$ cat src/rtl/spi_master_core.sv
// ---------------------------------------------------------------------------
// spi_master_core
//
// Parametrised SPI master.  A CPU-style strobe (cs/wr with rd low) loads a
// word and starts one transfer.  SCLK polarity and phase are chosen per
// transfer.  The word received on miso is presented on dout once the
// transfer has finished.
//
// Parameters
//   DWIDTH    bits per transfer (>= 2)
//   CLKDIV    clk cycles per SCLK half-period (>= 1)
//   LSB_FIRST 0: MSB shifted first, 1: LSB shifted first (TX and RX)
//
// Ports
//   clk, rst    system clock, synchronous active-high reset
//   cs, rd, wr  register strobes; cs & wr & ~rd in IDLE starts a transfer
//   din         word to transmit
//   cpol, cpha  SPI mode, captured when the transfer starts
//   dout        last received word (updated only at completion)
//   miso        serial input from the slave
//   mosi, sclk  serial output and SPI clock (registered)
//   ss_n        active-low slave select (registered)
//   busy        high while a transfer is in progress
//   done        sticky completion flag, cleared by the next start or reset
// ---------------------------------------------------------------------------
module spi_master_core #(
    parameter int DWIDTH    = 8,
    parameter int CLKDIV    = 2,
    parameter int LSB_FIRST = 0
) (
    input  logic              clk,
    input  logic              rst,
    input  logic              cs,
    input  logic              rd,
    input  logic              wr,
    input  logic [DWIDTH-1:0] din,
    input  logic              cpol,
    input  logic              cpha,
    output logic [DWIDTH-1:0] dout,
    input  logic              miso,
    output logic              mosi,
    output logic              sclk,
    output logic              ss_n,
    output logic              busy,
    output logic              done
);

    localparam logic [1:0] ST_IDLE  = 2'd0;
    localparam logic [1:0] ST_SHIFT = 2'd1;
    localparam logic [1:0] ST_HOLD  = 2'd2;

    localparam int DIV_W  = (CLKDIV > 1) ? $clog2(CLKDIV) : 1;
    localparam int EDGE_W = $clog2(2 * DWIDTH + 1);

    localparam logic [DIV_W-1:0]  DIV_LAST  = DIV_W'(CLKDIV - 1);
    localparam logic [EDGE_W-1:0] EDGE_LAST = EDGE_W'(2 * DWIDTH - 1);

    logic [1:0]        state;
    logic [DIV_W-1:0]  div_cnt;
    logic [EDGE_W-1:0] edge_cnt;
    logic [DWIDTH-1:0] tx_sr;
    logic [DWIDTH-1:0] rx_sr;
    logic              cpha_q;

    logic              start;
    logic              div_tc;
    logic              last_edge;
    logic              sample_now;
    logic [DWIDTH-1:0] rx_next;

    // Bit that leaves the shift register first for the configured order.
    function automatic logic first_bit(input logic [DWIDTH-1:0] w);
        return (LSB_FIRST != 0) ? w[0] : w[DWIDTH-1];
    endfunction

    // Shift register after one bit has been sent.
    function automatic logic [DWIDTH-1:0] shift_out(input logic [DWIDTH-1:0] w);
        return (LSB_FIRST != 0) ? {1'b0, w[DWIDTH-1:1]} : {w[DWIDTH-2:0], 1'b0};
    endfunction

    assign start     = (state == ST_IDLE) && cs && wr && !rd && !busy;
    assign div_tc    = (div_cnt == DIV_LAST);
    assign last_edge = (edge_cnt == EDGE_LAST);

    // edge_cnt holds the number of edges already produced, so the edge
    // about to be produced is a leading edge when edge_cnt is even.
    // cpha=0 samples on leading edges, cpha=1 on trailing edges.
    assign sample_now = (~edge_cnt[0]) ^ cpha_q;

    assign rx_next = (LSB_FIRST != 0) ? {miso, rx_sr[DWIDTH-1:1]}
                                      : {rx_sr[DWIDTH-2:0], miso};

    // The sclk register itself carries the latched polarity: it is loaded
    // with cpol at the start and only toggles during SHIFT, so after an even
    // number of edges it is back at the captured cpol.
    always_ff @(posedge clk) begin
        if (rst) begin
            state    <= ST_IDLE;
            div_cnt  <= '0;
            edge_cnt <= '0;
            tx_sr    <= '0;
            rx_sr    <= '0;
            cpha_q   <= 1'b0;
            dout     <= '0;
            mosi     <= 1'b0;
            sclk     <= 1'b0;
            ss_n     <= 1'b1;
            busy     <= 1'b0;
            done     <= 1'b0;
        end else begin
            case (state)
                ST_IDLE: begin
                    sclk <= cpol;
                    mosi <= 1'b0;
                    ss_n <= 1'b1;
                    if (start) begin
                        state    <= ST_SHIFT;
                        cpha_q   <= cpha;
                        busy     <= 1'b1;
                        done     <= 1'b0;
                        ss_n     <= 1'b0;
                        div_cnt  <= '0;
                        edge_cnt <= '0;
                        rx_sr    <= '0;
                        // cpha=0 presents the first bit before any edge;
                        // cpha=1 waits for the first leading edge.
                        if (cpha) begin
                            tx_sr <= din;
                        end else begin
                            mosi  <= first_bit(din);
                            tx_sr <= shift_out(din);
                        end
                    end
                end

                ST_SHIFT: begin
                    if (div_tc) begin
                        div_cnt  <= '0;
                        sclk     <= ~sclk;
                        edge_cnt <= edge_cnt + EDGE_W'(1);
                        if (sample_now) begin
                            rx_sr <= rx_next;
                        end else if (!last_edge) begin
                            mosi  <= first_bit(tx_sr);
                            tx_sr <= shift_out(tx_sr);
                        end
                        if (last_edge) begin
                            state <= ST_HOLD;
                        end
                    end else begin
                        div_cnt <= div_cnt + DIV_W'(1);
                    end
                end

                ST_HOLD: begin
                    // One extra half-period keeps ss_n low after the last edge.
                    if (div_tc) begin
                        state   <= ST_IDLE;
                        div_cnt <= '0;
                        ss_n    <= 1'b1;
                        busy    <= 1'b0;
                        done    <= 1'b1;
                        dout    <= rx_sr;
                        mosi    <= 1'b0;
                    end else begin
                        div_cnt <= div_cnt + DIV_W'(1);
                    end
                end

                default: begin
                    state <= ST_IDLE;
                end
            endcase
        end
    end

endmodule

$ cat config.mk
export PLATFORM = asap7
export DESIGN_NAME = spi_master_core
export DESIGN_NICKNAME = d
export VERILOG_FILES = /design/src/rtl/spi_master_core.sv
export SDC_FILE = /design/constraint.sdc
export NUM_CORES = 1
export LEC_CHECK = 0
export ABC_AREA = 1
export BUFFER_PORTS_ARGS = -buffer_cell BUFx2_ASAP7_75t_R
export CORE_ASPECT_RATIO = 0.7
export CORE_MARGIN = 2.5
export CORE_UTILIZATION = 47
export CORNER = BC
export CTS_CLUSTER_DIAMETER = 8
export DETAILED_ROUTE_END_ITERATION = 7
export GPL_TIMING_DRIVEN = 0
export PLACE_DENSITY_LB_ADDON = 0.12
export SYNTH_ARGS = -nofsm -noshare
export SYNTH_HDL_FRONTEND = slang
export SYNTH_SLANG_ARGS = --single-unit
$ cat constraint.sdc
# times in ps, capacitances in fF
create_clock -name clk -period 385 [get_ports clk]
set_input_delay 57.75 -clock clk [delete_from_list [all_inputs] [get_ports clk]]
set_output_delay 57.75 -clock clk [all_outputs]
set_load 5 [all_outputs]
==> results.txt, run 1 <==
Transition time at the pin with the least slew margin: 72.1 ps. Leading cell type in the layout, fill and taps excluded: INVx1_ASAP7_75t_R. Synthesis produced a netlist whose cell count is 266.

Once the clock tree was built, the resizer swapped 0 gates to a different size. The source of the worst register-to-register timing path is div_cnt. Synthesis inferred 38 register bits.

The initialized floorplan defines 25 standard-cell rows. For the data required time at the worst endpoint, the log shows 412 ps. The logs give 13 for the pin count of the biggest net entering global routing and 32.6 µm² for the area of the mapped netlist.

In this run the horizontal extent of the chip is 14.9 µm. The worst path uses 48.9% of the clock period. The area fraction in compound gates after synthesis works out to 27.0%. The tools report the number of max-slew violations in the final report as 0. The reg2reg setup slack is 197 ps, and the register area share after synthesis is 34.0%. Once the floorplan was initialized, standard cells occupied 48.8% of the core.

The critical setup path kind was flip-flop to flip-flop. The worst relative slew slack is 77.5%, and the adder and majority gate portion of the synthesized area is 0.403%. The diode insertion count for antenna repair was 0; the final global-route overflow total was 0. In the layout the commonest cells are 46 x INVx1_ASAP7_75t_R, 38 x DFFHQNx1_ASAP7_75t_R, 36 x BUFx2_ASAP7_75t_R, 30 x OA21x2_ASAP7_75t_R, 27 x NOR2x1_ASAP7_75t_R. The synthesized area per cell is 0.122 µm².

The netlist uses 25 different library cells. VDD sags by at most 4.32 mV. The detailed-routing iteration count for the pre-antenna-repair pass is 2. The tightest min-delay check is of the primary input to flip-flop type. The Yosys warning count is 1, and the number of input and output port buffers inserted is 27.

The worst hold path begins at rst. The violation count after the first detailed-routing iteration is 41, and the total negative slack for setup checks is 0 ps. The worst register-to-register path ends at tx_sr[2].

The insertion delay to the later sink of the worst-skew pair is 40 ps. The number of cells on the worst reg-to-reg path is 7. The signed area change from the synthesized netlist to the final layout is 14.1%.

The worst setup path is launched from a flip-flop. Post-layout minimum cycle time: 188 ps. Via density per instance: 6.15. The HPWL after detailed placement is 472 µm, and the cell leakage power is 24.5 nW. TritonCTS created 5 clock buffers. Of the total synthesized cell area, the portion taken by XOR and XNOR cells is 0.985%. Maximum level of the CTS H-tree: 2.

The area of the core came out at 66.7 µm². Dominant cell type by area after synthesis: DFFHQNx1_ASAP7_75t_R. Setup repair after global routing left no endpoint under its margin. Total power divided by cell area: 11100 mW/mm². The run finished with clean final reports. The worst clock skew was 3.95 ps; the area share of the largest cell type after synthesis was 34.0%. For this design, the sink count on the clock tree is 38. In this run, post-CTS hold repair placed 0 buffers. STA classifies the critical path endpoint as a flip-flop.

For the maximum frequency from static timing analysis, the log shows 5310 MHz. The total wire length was 584 µm; the post-synthesis net count was 282. Data arrival at the endpoint of the critical path: 216 ps. The run gives 0 as the count of buffers added by post-CTS timing repair for setup.

After layout, the design draws a total of 0.411 mW. The detail-routed net length per standard cell came out at 1.66 µm. TritonCTS built the clock tree. For the area of the die, the log shows 179 µm². Max-cap violations in this run came to 0.

The number of global-route vias before repair was 2003. The clock input transition at the sequential cells of the worst setup and hold paths works out to 28 ps. By area the synthesized netlist is led by DFFHQNx1_ASAP7_75t_R 34%, OA21x2_ASAP7_75t_R 9.4%, AOI21x1_ASAP7_75t_R 8.2%.

For the number of nets in the finished design, the log shows 316. The run gives 0 as the number of failing hold endpoints at the final stage. Along the worst hold path, the cell count comes to 2. The first global-routing pass estimated 952 µm of wire. The overall global routing resource usage was 4.07%. The tightest hold path in the finished design has a slack of 32.3 ps. The overall die height works out to 12.0 µm. Of all nets on the critical path, the largest fanout is 10.

By area, the combinational part of the netlist is dominated by compound AO/OA/AOI/OAI gates. For the weighted congestion at the end of routability-driven global placement, the log shows 0.544. For hold timing, the worst endpoint is ss_n. The post-route antenna net violation count was 0. The routed layout has 2160 vias. For the maximum buffer depth of the clock tree, the log shows 2. The most critical setup path has its startpoint at div_cnt. The post-route netlist has 31.6% of its cells at a drive strength greater than 1.

The root buffer cell chosen for the clock tree is BUFx2_ASAP7_75t_R. Pin placement for this block handled 29 I/O pins. In the routed design, unresolved DRC markers number 0. The basic-gate share of the synthesized area counting and, or, nand and nor cells is 25.8%.

Setup violations remaining at the end of the flow were counted as 0.
## metal layers
| metal | GRT usage (%) | wire length (µm) | vias up |
|---|---|---|---|
| M2 | 9.88 | 284 | 1159 |
| M1 | - | - | 911 |
| M5 | 0.955 | 18 | 0 |
| M3 | 6.80 | 233 | 71 |
| M4 | 2.21 | 47 | 19 |
| M6 | 0 | 0 | 0 |
| M7 | 0 | 0 | - |
## critical path: stages, from the launching register on
cell                  delay, ps
DFFHQNx1_ASAP7_75t_R         57
INVx1_ASAP7_75t_R            25
OA21x2_ASAP7_75t_R           25
NAND2x2_ASAP7_75t_R          12
INVx3_ASAP7_75t_R            11
BUFx6f_ASAP7_75t_R           19
NAND3x1_ASAP7_75t_R          10
AOI21x1_ASAP7_75t_R          11
## logic make-up after synthesis
family                     count (synthesis)
AOI/OAI and AO/OA                         81
and+or+nand+nor                           83
buffers and inverters                     61
DFF                                       38
adders and majority gates                  1
xor gates and xnor gates                   2
## Yosys cell counts (all sizes together)
cell type / instances
AND2: 4
AND3: 13
AO21: 8
AOI21: 23
BUF: 13
DFFHQN: 38
INV: 48
MAJ: 1
NAND2: 27
NAND3: 9
NOR2: 29
NOR3: 1
OA21: 30
OA211: 2
OAI21: 18
XNOR2: 1
XOR2: 1
## state kept, by name, summed over array words and instances, names as in the netlist
name	flops
dout	8
rx_sr	8
tx_sr	8
edge_cnt	5
state	2
busy	1
cpha_q	1
div_cnt	1
done	1
mosi	1
sclk	1
ss_n	1
## area by class of cell
cell class              instances  area, µm²
plain buffers                  13       1.66
clock buffers                   8       1.15
fillers                       384       29.6
inverters                      48       2.19
multi-input cells             167       17.6
flip-flops and latches         38       11.1
well taps                      50       1.46
repair buffers                 27       1.97
## worst max path at each step
stage               slack (ps)  endpoint  depth (start not counted)
floorplan                  213  tx_sr[3]                          7
global placement           195  rx_sr[5]                          8
detailed placement         194  rx_sr[5]                          8
CTS                        199  tx_sr[0]                          7
global route               192  tx_sr[0]                          7
finish                     197  tx_sr[2]                          7
## power breakdown
| group | internal [mW] | leakage, nW | switching [mW] |
|---|---|---|---|
| Clock | 0.0758 | 0.989 | 0.0528 |
| Sequential | 0.161 | 6.21 | 0.00437 |
| Combinational | 0.0432 | 17.3 | 0.0741 |
| Total | 0.280 | 24.5 | 0.131 |
## metrics by stage
step	util [%]	area, µm²	cells	worst slack (ps)
after floorplan	-	32.6	266	213
after global placement	53.9	36.0	343	195
after detailed placement	53.9	36.0	343	194
after CTS	55.7	37.1	351	199
after global routing	55.7	37.1	351	192
final	55.7	37.1	351	197
Power figures use the tool's default switching activity.
==> inputs of run 2 (changes only) <==
Clock period 385 ps to 170 ps, I/O delays scaled along.
==> results.txt, run 2 (synthesis gave the netlist of run 1 again) <==
The flow ran to the end, but the final reports show violations. The checks that failed: setup timing. The H-tree was split into 2 levels. Prior to clock tree synthesis, the placed netlist has a worst setup slack of -7.02 ps. The tools report the diode insertion count for antenna repair as 0. TritonCTS built the clock tree. The post-route antenna net violation count was 0.

Summed over all cells, the static leakage comes to 29.8 nW. The first TritonRoute pass finished after 3 iterations. The data arrival at the endpoint of the critical path was 206 ps. In this run the critical register-to-register path is launched from state[0]. The tools report the hold path startpoint as miso. The tools report the terminating pin of the worst hold path as rx_sr[0].

The total area inside the core boundary comes to 66.7 µm². Final global-route overflow total: 0. The largest fanout on the critical path works out to 7.

Counting instances, the worst hold path has a depth of 3. The signal on the critical path passes through BUFx6f -> BUFx3 -> OA21x2 -> NAND2x2 -> INVx3 -> BUFx3 -> AND2x2 -> OA21x2. For the count of maximum capacitance violations, the log shows 0. The die covers 179 µm². Port buffering added 27 buffers. The endpoint class of the critical path was a flip-flop.

The total via count after detailed routing was 2225. The via density per instance is 5.84, and the maximum frequency from static timing analysis is 5800 MHz. The run gives 4.13% as the overall global routing resource usage. The maximum buffer depth of the clock tree is 2, and the total of fill cells in the finished design is 373. For the worst setup path, the data required time is 204 ps.

In this design, the stage delay of the slowest critical-path cell is 43 ps. The tools report the number of failing hold endpoints at the final stage as 0. The first global-routing pass estimated 959 µm of wire. The insertion delay to the later sink of the worst-skew pair was 41 ps; the worst relative slew slack was 79.9%.

The min-delay analysis places its worst path in the category primary input to flip-flop. Compared with the post-synthesis result, the final layout area differs by 26.3%. The post-route non-filler standard cell count was 381; the TritonCTS buffer count was 5. The share of cells above drive strength 1 came out at 40.2%. The overall die height came out at 12.0 µm. The tree is rooted in a BUFx2_ASAP7_75t_R. For the final database, setup skew stands at 3.69 ps.

The HPWL after detailed placement came out at 458 µm. In the final design database the tool counted 346 nets. Critical setup path kind: flip-flop to flip-flop. Leaving out fill and tap cells, the most frequent cell in the layout is INVx1_ASAP7_75t_R.

The buffer and inverter count on the worst path was 4. The kind of cell with the highest combined delay along the critical path is buffers and inverters. The logs give 1953 for the number of global-route vias before repair and 1 for the final-report setup violation count.

In the layout the commonest cells are 46 x INVx1_ASAP7_75t_R, 37 x BUFx2_ASAP7_75t_R, 36 x DFFHQNx1_ASAP7_75t_R, 30 x OA21x2_ASAP7_75t_R, 24 x NOR2x1_ASAP7_75t_R. After layout, the worst path uses 101% of the clock period. After clock tree synthesis, the clock-pin slew on the worst setup and hold paths is 30 ps. The tools report the weighted congestion at the end of routability-driven global placement as 0.535. For this design the ratio of total power to cell area is 25600 mW/mm². Type of element launching the critical path: a flip-flop. The width of the chip works out to 14.9 µm. The cell count of the worst reg-to-reg path was 8; the worst setup slack after layout was -2.36 ps. After layout, the minimum clock period comes to 172 ps. The launch point of the critical path is state[0]. The number of max-slew violations in the final report is 0. The initialized floorplan defines 25 standard-cell rows. Effective utilization at floorplan: 48.8%.

Including well taps, the total number of placed cells is 343. The slowest stage of the critical path is the DFFHQNx1_ASAP7_75t_R cell. The worst-case IR drop observed on VDD is 8.93 mV.

The endpoint identified for the worst register-to-register timing path is state[1]. The tools report the pin count of the biggest net entering global routing as 14. The tools report the total wire length as 612 µm. After detailed routing, the average wire length per cell comes to 1.61 µm. In the routed design, unresolved DRC markers number 0. The detailed router finished its first iteration with 19 violations.

The largest registers in the layout are dout: 8 flops, rx_sr: 8 flops, tx_sr: 8 flops. Pin placement for this block handled 29 I/O pins. The transition time at the pin with the least slew margin was 64.4 ps; the reg2reg setup slack was -2 ps. The count of clock tree sinks is 38.

Setup repair after global routing could not meet its margin everywhere.
==> run 2: cell count changes in the layout (fill, tap and decap cells not counted), moves of 2 or more <==
cell / previous run / this run
NAND3x2_ASAP7_75t_R: 0 / 2
DFFHQNx2_ASAP7_75t_R: 0 / 2
BUFx3_ASAP7_75t_R: 1 / 20
BUFx6f_ASAP7_75t_R: 7 / 14
NAND3x1_ASAP7_75t_R: 9 / 7
NOR2x1_ASAP7_75t_R: 27 / 24
DFFHQNx1_ASAP7_75t_R: 38 / 36
NOR2x2_ASAP7_75t_R: 2 / 5
==> run 2: worst reg2reg max path: cells and delay by family, from the launching register on <==
| kind | cells | stage delay [ps] |
|---|---|---|
| compound gates | 2 | 34 |
| flops | 1 | 43 |
| simple gates | 2 | 26 |
| buf+inv | 4 | 62 |
==> run 2: worst max-delay path by stage <==
stage,cells past startpoint,slack (ps),to
2_1_floorplan,8,3,rx_sr[5]
3_3_place_gp,5,-8,edge_cnt[0]
3_5_place_dp,5,-7,edge_cnt[0]
4_1_cts,9,0.5,mosi
5_1_grt,8,-6,state[1]
6_report,8,-2,state[1]
==> run 2: report_power, final <==
part           leakage [nW]  switching [mW]  internal [mW]
sequential             6.30         0.00756          0.365
clock                  1.18           0.130          0.200
combinational          22.3           0.193          0.156
total                  29.8           0.331          0.720
==> run 2: final cells by class <==
class | count | area (µm²) | share of cell area [%]
buffer | 13 | 1.81 | 4.40
tap | 50 | 1.46 | 3.54
multi-input combinational | 167 | 18.2 | 44.2
inverter | 48 | 2.19 | 5.32
sequential | 38 | 11.1 | 27.0
clock buffer | 7 | 1.24 | 3.01
timing repair buffer | 57 | 5.07 | 12.3
clock inverter | 1 | 0.0729 | 0.177
==> run 2: what timing repair did <==
action,CTS,global route
resized for setup,2,13
pin swaps,3,18
hold endpoints to repair,1,0
endpoints found under the setup margin,24,23
hold buffers,1,0
setup buffers,10,17
cloned,0,2
==> run 2: stage by stage <==
step | total power [mW] | hold WS [ps] | cell area (µm²) | setup TNS, ps | util [%]
3_5_place_dp | 0.654 | 42.5 | 36.0 | -105 | 54.0
6_report | 1.05 | 6.94 | 41.1 | -2.36 | 61.7
3_3_place_gp | 0.654 | 41.9 | 36.0 | -123 | 54.0
2_1_floorplan | 0.622 | 27.5 | 32.6 | 0 | -
4_1_cts | 1.00 | 6.14 | 38.7 | 0 | 57.9
5_1_grt | 1.08 | 4.94 | 41.1 | -45.9 | 61.7
==> run 2: routing by layer <==
metal	GRT usage, %	share of wire, %	up-vias	wire (µm)
M2	10.2	46	1129	283
M5	1.21	3.3	0	20
M3	6.46	40	108	243
M7	0	0	-	0
M4	2.32	11	18	66
M6	0	0	0	0
M1	-	-	970	-
==> inputs of run 3 (changes only) <==
--- a/config.mk
+++ b/config.mk
@@ -11,3 +11,3 @@
 export CORE_MARGIN = 2.5
-export CORE_UTILIZATION = 47
+export CORE_UTILIZATION = 53
 export CORNER = BC
--- a/constraint.sdc
+++ b/constraint.sdc
@@ -4,2 +4,2 @@
 set_output_delay 25.5 -clock clk [all_outputs]
-set_load 5 [all_outputs]
+set_load 1 [all_outputs]
==> results.txt, run 3 (synthesis gave the netlist of run 1 again) <==
The run finished, with violations left. The final reports fail on setup timing. End-of-flow core utilization: 68.5%. Of the available clock period, the critical path in the final layout requires 100%. Clock-pin slew was measured on the worst setup and hold paths at 26 ps. The HPWL after detailed placement is 451 µm. The first global-routing pass estimated 937 µm of wire.

In this design, the critical path's most frequently occurring cell is NAND2x2_ASAP7_75t_R. Diode insertion count for antenna repair: 0. Across the run, the number of max-cap violations was 0.

After detailed routing, the average wire length per cell comes to 1.65 µm. For this run, the total global-route usage over all layers was measured as 4.29%. The hold slack was 11.1 ps. The share of cells above drive strength 1 came out at 38.2%. TritonCTS built the clock tree. For this block, the initial DRC count from the detailed router was 25. For the worst setup path, the data required time is 201 ps.

At the placement stage, the worst setup path has a slack of -6.58 ps. Traced cell by cell, the critical path runs through BUFx6f -> INVx5 -> NAND2x2 -> NOR2x2 -> NAND2x2 -> BUFx3 -> AND3x1 -> OA21x2. On the critical path, the stage with the largest delay is an instance of DFFHQNx1_ASAP7_75t_R.

For the total wire length, the log shows 619 µm. Between clock sinks in the finished design, the worst skew comes to 3.17 ps. The critical setup path kind was flip-flop to flip-flop.

The total overflow left after global routing is 0. For this run, design rule violations remaining after detail routing come to 0. The largest fanout on the critical path was 5. Post-layout minimum cycle time: 171 ps. The number of nets in the finished design was 345; the count of clock tree sinks was 38. The cell leakage power is 28.2 nW.

Leaving out fill and tap cells, the most frequent cells in the layout are 46 x INVx1_ASAP7_75t_R, 37 x BUFx2_ASAP7_75t_R, 36 x DFFHQNx1_ASAP7_75t_R, 30 x OA21x2_ASAP7_75t_R, 27 x NOR2x1_ASAP7_75t_R. Together, buffers and inverters on the worst path number 3. Total power for the finished layout comes to 0.908 mW. Compared with the post-synthesis result, the final layout area differs by 21.4%. The run gives 1968 as the number of global-route vias before repair.

The worst hold path belongs to the class primary input to flip-flop. The weighted congestion at the end of routability-driven global placement was 0.531. The run gives 23 as the count of standard-cell rows.

The maximum buffer depth of the clock tree was 2; the via density per instance was 6.01. Number of max-slew violations in the final report: 0. The effective utilization at floorplan is 56.4%. In this run the vertical extent of the chip is 11.6 µm.

The total power divided by cell area is 23000 mW/mm², and the total placed cells including tap cells is 339. Derived from the worst setup path, the maximum achievable clock frequency is 5860 MHz. The logs give 2258 for the total via count after detailed routing and 29 for the number of primary I/O pins. The cell family with the largest share of critical-path delay is simple AND/OR/NAND/NOR gates. Setup repair after global routing could not meet its margin everywhere. Setup violations remaining at the end of the flow were counted as 2. The leading cell type in the layout, fill and taps excluded was INVx1_ASAP7_75t_R.

The tools report the worst setup slack after layout as -0.782 ps. On the worst path, the slowest cell contributes a delay of 42 ps. The endpoint class of the critical path is a flip-flop.

The pre-antenna-repair detailed-routing pass consisted of 4 iterations. The insertion delay to the later sink of the worst-skew pair was 38 ps. At the worst endpoint, the arrival time is 202 ps.

Measured against its own limit, the worst slew margin works out to 80.8%. VDD sags by at most 9.35 mV. The worst setup path is launched from a flip-flop. In this run, CTS created clock tree buffers numbering 5.

For the pin count of the biggest net entering global routing, the log shows 12. The number of failing hold endpoints at the final stage is 0. For the post-route antenna net violation count, the log shows 0. The logs give 2 for the maximum level of the CTS H-tree and 376 for the post-route non-filler standard cell count.

The area of the die is 166 µm², and the total of fill cells in the finished design is 334. In the final layout, the registers with the most flip-flops are dout: 8 flops, rx_sr: 8 flops, tx_sr: 8 flops. In this run the horizontal extent of the chip is 14.4 µm. The floorplan step defined a core boundary enclosing 57.7 µm². The number of input and output port buffers inserted is 27.

The root buffer cell chosen for the clock tree is BUFx2_ASAP7_75t_R. Transition time at the pin with the least slew margin: 61.5 ps.
## run 3: layout make-up
| type | count | area, µm² | share of cell area, % |
|---|---|---|---|
| Sequential cell | 38 | 11.1 | 28.1 |
| Multi-Input combinational cell | 167 | 17.6 | 44.6 |
| Tap cell | 46 | 1.34 | 3.39 |
| Clock buffer | 8 | 0.787 | 1.99 |
| Timing Repair Buffer | 56 | 4.74 | 12.0 |
| Buffer | 13 | 1.74 | 4.39 |
| Inverter | 48 | 2.19 | 5.53 |
## run 3: routing by layer
metal	routed length [µm]	GRT usage, %
M2	290	10.9
M3	243	6.71
M4	65	2.26
M5	20	1.19
M6	0	0
M7	0	0
## run 3: final timing paths
kind / start / endpoint / slack, ps / cells after the start
worst max register to register: state[0] / rx_sr[0] / -0.8 / 8
worst max-delay path: state[0] / rx_sr[0] / -0.8 / 8
worst min-delay path: miso / rx_sr[0] / 11 / 3
worst min register to register: cpha_q / cpha_q / 43 / 1
## run 3: repair_timing
item / CTS / global route
hold buffers: 1 / 0
setup buffers: 10 / 16
resized for setup: 1 / 3
setup endpoints to repair: 22 / 17
endpoints found under the hold margin: 1 / 0
cloned: 0 / 2
pin swaps: 1 / 11
## run 3: tightest hold or removal path: cells and delay by family
kind	cells	cell delay (ps)
compound gates	1	16
buf+inv	1	11
simple gates	1	11
## run 3: report_power, final
| part | internal, mW | total, mW | switching, mW |
|---|---|---|---|
| Clock | 0.101 | 0.213 | 0.112 |
| Combinational | 0.145 | 0.323 | 0.178 |
| Sequential | 0.364 | 0.372 | 0.00759 |
| Total | 0.610 | 0.908 | 0.298 |
## run 3: metrics by stage
step                TNS [ps]  area, µm²
CTS                        0       37.8
global route           -10.2       39.5
global placement       -97.6       35.9
detailed placement      -105       35.9
finish                 -1.19       39.5
floorplan                  0       32.6
